--- config.mk ---
export PLATFORM = ihp-sg13g2
export DESIGN_NAME = psum_accumulator
export DESIGN_NICKNAME = d
export VERILOG_FILES = /design/src/rtl/conv_pkg.sv /design/src/rtl/adder_tmp.sv /design/src/rtl/psum_accumulator.sv
export SDC_FILE = /design/constraint.sdc
export NUM_CORES = 1
export LEC_CHECK = 0
export BUFFER_PORTS_ARGS = -buffer_cell sg13g2_buf_1
export CORE_ASPECT_RATIO = 1.4
export CORE_MARGIN = 20
export CORE_UTILIZATION = 34
export DETAILED_ROUTE_END_ITERATION = 10
export PLACE_DENSITY = 0.63
export SLEW_MARGIN = 20
export SYNTH_ARGS = -nofsm -noshare
export SYNTH_HDL_FRONTEND = slang
export SYNTH_SLANG_ARGS = --single-unit
--- constraint.sdc ---
create_clock -name clk -period 7.2 [get_ports clk]
set_clock_uncertainty 0.2 [all_clocks]
set_input_delay 0.36 -clock clk [delete_from_list [all_inputs] [get_ports clk]]
set_output_delay 0.36 -clock clk [all_outputs]
set_load 0.05 [all_outputs]
--- src/rtl/conv_pkg.sv ---
// Shared types and constants for the convolution datapath blocks.
package conv_pkg;

   localparam int DATA_WIDTH = 32;

   typedef logic [DATA_WIDTH-1:0] data_t;

   typedef enum logic {ACCUM, DONE} psum_state_t;

endpackage

--- src/rtl/adder_tmp.sv ---
// Two-input combinational adder; the result wraps modulo 2^WIDTH.
module adder_tmp #(
   parameter int WIDTH = 32
) (
   input  logic [WIDTH-1:0] a,
   input  logic [WIDTH-1:0] b,
   output logic [WIDTH-1:0] sum
);

   assign sum = a + b;

endmodule

--- src/rtl/psum_accumulator.sv ---
// Accumulates ACC_LEN adder-tree partial sums plus a per-group bias into one
// output-pixel sum, presented on a valid/ready port with backpressure.
module psum_accumulator
   import conv_pkg::*;
#(
   parameter int WIDTH   = DATA_WIDTH,
   parameter int ACC_LEN = 4
) (
   input  logic             clk,
   input  logic             rst,
   input  logic             clear,
   input  logic [WIDTH-1:0] bias,
   input  logic             in_valid,
   output logic             in_ready,
   input  logic [WIDTH-1:0] in_data,
   output logic             out_valid,
   input  logic             out_ready,
   output logic [WIDTH-1:0] out_data,
   output logic             busy
);

   localparam int CNT_W = $clog2(ACC_LEN + 1);
   localparam logic [CNT_W-1:0] LAST_CNT = CNT_W'(ACC_LEN - 1);

   psum_state_t      state;
   psum_state_t      state_next;
   logic [WIDTH-1:0] acc;
   logic [WIDTH-1:0] addend;
   logic [WIDTH-1:0] sum;
   logic [CNT_W-1:0] cnt;
   logic             accept;
   logic             consume;
   logic             last_beat;

   // In DONE a new beat can only enter if the pending result leaves this cycle.
   assign in_ready  = rst && !clear && ((state == ACCUM) || out_ready);
   assign accept    = in_valid && in_ready;
   assign consume   = out_valid && out_ready;
   assign last_beat = (cnt == LAST_CNT);
   assign busy      = (cnt != '0);

   // The bias replaces the (empty) accumulator on the first beat of a group.
   assign addend = (cnt == '0) ? bias : acc;

   adder_tmp #(
      .WIDTH(WIDTH)
   ) u_adder (
      .a  (addend),
      .b  (in_data),
      .sum(sum)
   );

   // State register.
   always_ff @(posedge clk) begin
      if (!rst) begin
         state <= ACCUM;
      end else begin
         state <= state_next;
      end
   end

   // Next-state logic: DONE is left on consume unless the accepted beat completes another group.
   always_comb begin
      state_next = state;
      case (state)
         ACCUM: begin
            if (accept && last_beat) begin
               state_next = DONE;
            end
         end
         DONE: begin
            if (accept) begin
               state_next = last_beat ? DONE : ACCUM;
            end else if (consume) begin
               state_next = ACCUM;
            end
         end
         default: state_next = ACCUM;
      endcase
   end

   // Accumulator, beat counter and registered output; an accept may overwrite a same-cycle consume.
   always_ff @(posedge clk) begin
      if (!rst) begin
         acc       <= '0;
         cnt       <= '0;
         out_valid <= 1'b0;
         out_data  <= '0;
      end else begin
         if (consume) begin
            out_valid <= 1'b0;
         end
         if (clear) begin
            acc <= '0;
            cnt <= '0;
         end else if (accept) begin
            if (last_beat) begin
               out_data  <= sum;
               out_valid <= 1'b1;
               acc       <= '0;
               cnt       <= '0;
            end else begin
               acc <= sum;
               cnt <= cnt + CNT_W'(1);
            end
         end
      end
   end

endmodule

## Yosys cells after proc, flatten, opt, wreduce, memory -nomap -nowiden

Cells that the tools add are included.

| word-level totals | value |
|---|---|
| register bits after elaboration | 69 |
| input port bits | 69 |
| word-level logic and storage cells | 34 |

| cells by class | value |
|---|---|
| $add $sub $neg | 2 |
| equal/unequal tests | 1 |
| mux-type cells | 12 |
| bitwise gates (word level) | 3 |
| reduce and logical (&&, ||, !) cells | 11 |

Operator list:

| cell | count |
|---|---|
| $mux 32 | 2 |
| $add 32x32->32 | 1 |
| $mux 1 | 8 |
| $logic_and 1x1->1 | 5 |
| $add 3x1->3 const B | 1 |
| $eq 3x2->1 const B | 1 |
| $logic_not 3->1 | 1 |
| $mux 3 | 1 |
| $not 1->1 | 3 |
| $reduce_and 3->1 | 1 |
| $reduce_bool 3->1 | 1 |
| $pmux 1 s2 | 1 |
| $reduce_or 2->1 | 1 |
| $logic_not 1->1 | 1 |
| $logic_or 1x1->1 | 1 |

## Logic depth before layout (Yosys ltp)

Gate-level depths: netlist of the first run.

| logic depth | value |
|---|---|
| word-level depth | 7 |
| gate-level depth with buffers | 16 |
| mapped depth without buffers | 14 |

## Cells and area by module

A second synthesis of the first run with hierarchy kept.

| second synthesis, totals | value |
|---|---|
| cell total of the unflattened synthesis | 553 |
| area total of the unflattened synthesis | 8939.4 µm² |

By module, submodules not included:

| module | times used | cells an instance | area each (µm²) | seq. area each (µm²) |
|---|---|---|---|---|
| psum_accumulator | 1 | 315 | 6499.2 | 3380.2 |
| adder_tmp | 1 | 238 | 2440.2 | 0.0 |

## Worst setup path before layout of the first run

No wires, ideal clock.

| timing path | value |
|---|---|
| kind | register to register |
| start point | reg cnt[0] |
| end point | reg out_data[24] |
| setup time | 0.128 ns |
| arrival time | 2.039 ns |
| data required time | 6.872 ns |
| setup slack | 4.833 ns |
| stages on the path, launching flop included | 16 |
| path buffers | 2 |
| period minus slack after synthesis | 2.367 ns |
| path through | dfrbpq_1 > nor3_2 > buf_8 > buf_8 > mux2_1 > nor2_1 > nand3b_1 > a21oi_1 > nor3_2 > a22oi_1 > nor2_2 > nand4_1 > nand3_1 > a21o_1 > and4_1 > a21oi_1 |

| between the ends | value |
|---|---|
| longest elaborated chain between the ends | 3 |

Ends and longest elaborated chain:

| item | line | source |
|---|---|---|
| start: declaration | psum_accumulator.sv:30 | `logic [CNT_W-1:0] cnt;` |
| start signal: assignment | psum_accumulator.sv:104 | `cnt <= cnt + CNT_W'(1);` |
| $logic_not 3->1 | psum_accumulator.sv:43 | `assign addend = (cnt == '0) ? bias : acc;` |
| $mux 32 | psum_accumulator.sv:43 |  |
| $add 32x32->32 | adder_tmp.sv:10 | `assign sum = a + b;` |
| end signal: assignment | psum_accumulator.sv:98 | `out_data <= sum;` |
| end: declaration | psum_accumulator.sv:18 | `output logic [WIDTH-1:0] out_data,` |

Parallel ways exist; a longest one is shown, timed or not.
A chain may end at the register's enable or synchronous reset.

## Worst setup path after layout of the first run

| timing path | value |
|---|---|
| start point | reg cnt[0] |
| end point | reg acc[24] |

| between the ends | value |
|---|---|
| longest elaborated chain between the ends | 4 |

Ends and longest elaborated chain:

| item | line | source |
|---|---|---|
| $logic_not 3->1 | psum_accumulator.sv:43 |  |
| $mux 32 | psum_accumulator.sv:43 |  |
| $add 32x32->32 | adder_tmp.sv:10 |  |
| $mux 32 (*) | psum_accumulator.sv:97 | `if (last_beat) begin` |
| end signal: assignment | psum_accumulator.sv:103 | `acc <= sum;` |
| end: declaration | psum_accumulator.sv:27 | `logic [WIDTH-1:0] acc;` |

Mark *: on every way between the ends. The rest lies on a longest branch, timed or not.

==> results of run 1 <==
## final cells by class
| type | count | area share (%) |
|---|---|---|
| clock inverter | 11 | 0.5437 |
| timing repair buffer | 135 | 8.898 |
| tie | 69 | 4.548 |
| clock buffer | 17 | 6.805 |
| sequential | 69 | 30.70 |
| multi-input combinational | 511 | 46.63 |
| inverter | 37 | 1.878 |
## per-layer routing
metal | GRT usage, % | wire length (µm) | vias up
Metal4 | 0 | 435 | 0
Metal5 | 0 | 0 | -
Metal2 | 17.83 | 11520 | 2187
Metal3 | 10.88 | 9463 | 70
Metal1 | - | - | 2595
## through the flow
step / instance area, µm² / setup slack [ps] / total power, W
6_report: 11010 / 4089 / 0.001160
5_1_grt: 11010 / 3833 / 0.001202
4_1_cts: 11010 / 4092 / 0.001169
3_5_place_dp: 10200 / 4122 / 0.0006791
3_3_place_gp: 10200 / 4163 / 0.0006793
2_1_floorplan: 9553 / 4833 / 0.0006417
## sequential cells by signal, indices dropped and copies added, names as in the netlist
name and cells:
acc 32, cnt 3, out_data 32, out_valid 1
state 1
## worst paths after layout
check                from      end  depth (start not counted)
hold / removal    acc[24]  acc[24]                          2
hold reg to reg   acc[24]  acc[24]                          2
setup / recovery   cnt[0]  acc[24]                         15
setup reg to reg   cnt[0]  acc[24]                         15
## worst max-delay path, cell delays in order, from the launching register on
cell and delay, ps:
dfrbpq_1 220, nor3_2 210, buf_1 260, buf_1 240, mux2_1 270, xnor2_1 140
nand4_1 160, nor3_1 170, o21ai_1 250, a22oi_1 150, nor2_2 80, nand4_1 70
nand3_1 210, a21o_1 160, and4_1 100, o21ai_1 80
## kinds of logic (layout without fill, tap and decap cells)
kind of cell | after synthesis | after routing | share of synthesized area [%]
buffers and inverters | 75 | 200 | 5.929
AOI/OAI and AO/OA | 150 | 150 | 16.25
xor gates and xnor gates | 59 | 59 | 9.455
muxes | 31 | 31 | 6.210
other | 1 | 69 | 0.08012
and+or+nand+nor | 271 | 271 | 24.76
DFF | 69 | 69 | 37.32
## power breakdown
group | internal [W] | switching, W
sequential | 0.000526 | 0.00000241
clock | 0.000337 | 0.000146
combinational | 0.0000564 | 0.0000914
total | 0.000919 | 0.000240
## Yosys cell counts, drive strengths merged (8+ instances only)
master  instances
nor2           97
dfrbpq         69
a22oi          33
buf            38
mux2           31
nand2          68
xor2           19
nor3           20
o21ai          43
and2           15
nand3          32
nand2b          8
xnor2          40
a21oi          63
inv            37
nand4           9
==> impl_metrics.ini, run 1 <==
[logic_synthesis]
ys_warn_count = 1
synth_top_area_share_pct = 37.32
synthDistinctLibCells = 33
synth_top_area_cell = dfrbpq_1
synth_cells = 656
ys.flop_type = dfrbpq_1
avgSynthCellArea_um2 = 13.81
yosysSeqAreaShare_pct = 37.32
yosys_register_bits = 69
synth_area_um2 = 9059
synthTopCellsByArea = dfrbpq_1 (37%), nor2_1 (7.7%), xnor2_1 (6.4%), a21oi_1 (6.2%), mux2_1 (6.2%)

[route]
vias = 4852
routed_wl_um = 21420
drt_pass1_iterations = 4
drtIter0Drc = 267
avgRoutedWirePerCell_um = 25.23
antenna_left = 0
via_per_inst = 5.715
drc = 0

[sta]
tns_ps = 0
slew_violations = 0
slew_headroom_pct = 82.26
worst_slew_pin_slew_ps = 444.9
drv_fanout = 1
hold_slack_ps = 94.80
rsz0062_at_grt = no
post-route-period-util_pct = 43.21
setup_viol = 0
clock.fmax_ghz = 0.3214
hold_violations = 0
fin_crit_ps = 3111

[critical_path]
end_kind = register
worstPathArrival_ps = 3080
critPathLaunchType = register
rrSetupSlack_ps = 4090
path_max_fanout = 8
required_ps = 7170
criticalPathCategory = register to register

[clock_network]
cts_tree = built
cts-root-buf = buf_8
cts_buffers = 17
clk_latency_ps = 300
cts_setup_buffers = 0
ctsHtreeMaxLevel = 4
hold_buffers = 0
clk_pin_slew_ps = 30
cts.repair.resized = 0
cts_buffer_depth = 2
numClockSinks = 69

[outcome]
outcome = finished, violations left
violations = max-fanout violations

[floorplan]
tap_cells = 0
die_w_um = 178.0
ios = 104
start_util_pct = 34.79
core_um2 = 26040
die_h_um = 233.1
row_count = 50
die_area_um2 = 41490

[grt]
antenna_found_initial = 0
grt.total_usage_pct = 7.000
grt_pass1_wl_um = 32340
grt_pass1_vias = 4781
grt_max_degree = 17
overflow = 0

[final_layout]
antenna_cells = 0
regArea_um2 = 3380
post-route-util_pct = 42.29
area_delta_synth_final_pct = 21.55
multi_input_area_um2 = 5135
num-fill-cells = 1661
layout_common_cells = buf_1 (135), nor2_1 (96), dfrbpq_1 (69), tiehi (69), nand2_1 (67)
finalNonFillerCells = 849
fin_nets = 909
drive_gt1_share_pct = 2.827
final_common_cell = buf_1

[placement]
dp_hpwl_um = 17400
gp_congestion = 0.5280
dp_cells = 821
port_buffers = 103

[pwr]
total_leakage_power_nw = 978.4
p_per_area_nw_per_um2 = 105.4
ir_drop_uv = 1420

[job]
cap_violations = 0

[min_path]
hold_path_class = register to register
No activity file was read; power rests on OpenSTA's default activity.
==> run 2: changes to the inputs <==
clock period = 3.1 ns   (was 7.2 ns; I/O delays follow)
==> run 2 against run 1 <==
Effect of this change:
- the run still ends with max-fanout violations unresolved
- sequential share of layout area decreased by 0.45 points
- worst hold slack got worse by 64 ps
- core utilization grew 0.63 points
- clock-buffer cell count did not move
- final cell count increased by 1.3%
- fmax grew 12%
- register-to-register slack worse by 3800 ps
- wire length is 0.70% higher
- critical path type unchanged
- largest cell class unchanged
==> impl_metrics.ini, run 2 (synthesis gave the netlist of run 1 again) <==
[outcome]
outcome = finished, violations left
violations = max-fanout violations

[clock_network]
clk_pin_slew_ps = 30
cts_buffer_depth = 2
ctsHtreeMaxLevel = 4
cts_buffers = 17
cts.repair.resized = 0
clk_latency_ps = 300
cts_tree = built
numClockSinks = 69
cts-root-buf = buf_8

[sta]
tns_ps = 0
hold_slack_ps = 30.55
worst_slew_pin_slew_ps = 432.7
clock.fmax_ghz = 0.3598
slew_violations = 0
drv_fanout = 1
post-route-period-util_pct = 89.65
setup_viol = 0
slew_headroom_pct = 82.74
hold_violations = 0
fin_crit_ps = 2779
rsz0062_at_grt = no

[pwr]
p_per_area_nw_per_um2 = 241.7
ir_drop_uv = 5128
total_leakage_power_nw = 965.6

[critical_path]
cp_slowest_cell = a221oi_1
critPathLaunchType = register
required_ps = 3070
slowest_delay_ps = 240
path_delay_family = simple AND/OR/NAND/NOR gates
path_max_fanout = 8
r2r_start = cnt[0]
rrSetupSlack_ps = 320
end_kind = register
criticalPathCategory = register to register
crit_top_cell = a221oi_1
critPathLaunch = cnt[0]
path_cells = nor3_2 -> buf_8 -> buf_4 -> buf_2 -> mux2_1 -> nand2_1 -> a221oi_1 -> or2_1 -> nand3b_1 -> a21oi_2 -> or3_1 -> nand3_1 -> a221oi_1 -> nor2_1 -> xnor2_1 -> o21ai_1
worst-path-buf-inv = 3
worstPathArrival_ps = 2750
r2r_cells = 16
r2r_end = acc[31]

[job]
cap_violations = 0

[route]
routed_wl_um = 21570
drtIter0Drc = 206
via_per_inst = 5.694
drt_pass1_iterations = 4
avgRoutedWirePerCell_um = 25.08
vias = 4897
antenna_left = 0
drc = 0

[placement]
dp_cells = 821
dp_hpwl_um = 17400
placed_cell_area_um2 = 10210
gp_congestion = 0.5238
port_buffers = 103

[final_layout]
finalNonFillerCells = 860
antenna_cells = 0
layout_common_cells = buf_1 (135), nor2_1 (96), dfrbpq_1 (69), tiehi (69), nand2_1 (67)
num-fill-cells = 1689
final_common_cell = buf_1
drive_gt1_share_pct = 3.372
fin_nets = 920
post-route-util_pct = 42.92
stdcell_area_um2 = 11170
area_delta_synth_final_pct = 23.35
reg_top3 = acc x32, out_data x32, cnt x3

[floorplan]
die_area_um2 = 41490
start_util_pct = 34.79
tap_cells = 0
ios = 104
die_w_um = 178.0
die_h_um = 233.1
row_count = 50
core_um2 = 26040

[min_path]
worst_hold_path.endpoint = out_data[0]
hold_path_class = input pin to register
min-delay-start = bias[0]
hold_depth = 5

[grt]
grt_pass1_wl_um = 33050
antenna_found_initial = 0
grt.total_usage_pct = 7.159
overflow = 0
grt_max_degree = 17
grt_pass1_vias = 4987
run 2: changes by cell type in the layout (fill, tap and decap cells not counted):
cell and change:
dlygate4sd3_1 +6, buf_8 +1, buf_2 +3, buf_4 +1
run 2: per-stage QoR:
stage	setup slack [ps]	total power, W
6_report	320.7	0.002701
5_1_grt	169.1	0.002801
4_1_cts	152.4	0.002714
3_5_place_dp	159.3	0.001575
3_3_place_gp	213.5	0.001574
2_1_floorplan	732.6	0.001490
run 2: final cells by class:
| class | count | area, µm² | area share, % |
|---|---|---|---|
| clock inverter | 11 | 59.88 | 0.5358 |
| multi-input combinational | 511 | 5135 | 45.95 |
| inverter | 37 | 206.8 | 1.851 |
| sequential | 69 | 3380 | 30.25 |
| clock buffer | 17 | 749.3 | 6.706 |
| timing repair buffer | 146 | 1143 | 10.23 |
| tie | 69 | 500.8 | 4.481 |
run 2: how the worst max path moves through the flow:
stage | cells after the start | slack (ps) | end
global placement | 15 | 210 | acc[31]
CTS | 15 | 150 | acc[31]
detailed placement | 15 | 160 | acc[31]
finish | 16 | 320 | acc[31]
floorplan | 15 | 730 | out_data[24]
global route | 16 | 170 | out_data[22]
run 2: worst register-to-register path, delay by kind of cell (launching register included):
kind                      cells  stage delay, ps
and+or+nand+nor               7             950
AOI/OAI and AO/OA             4             590
buffers and inverters         3             390
DFF                           1             220
muxes                         1             190
xor gates and xnor gates      1             110
run 2: report_power, final:
group          switching [W]  internal, W  total, W
Clock               0.000343     0.000782   0.00113
Sequential        0.00000469      0.00122   0.00123
Combinational       0.000211     0.000136  0.000348
run 2: repair_timing:
item,in CTS,in global routing
hold endpoints to repair,12,0
hold buffers,6,0
setup buffers,0,5
endpoints found under the setup margin,0,13
run 2: metal layers:
metal	part of all wire, %	vias up	GRT usage [%]	wire, µm
Metal1	-	2611	-	-
Metal2	52	2209	17.62	11240
Metal3	45	77	11.53	9744
Metal4	2.7	0	0.1076	584
Metal5	0	-	0	0
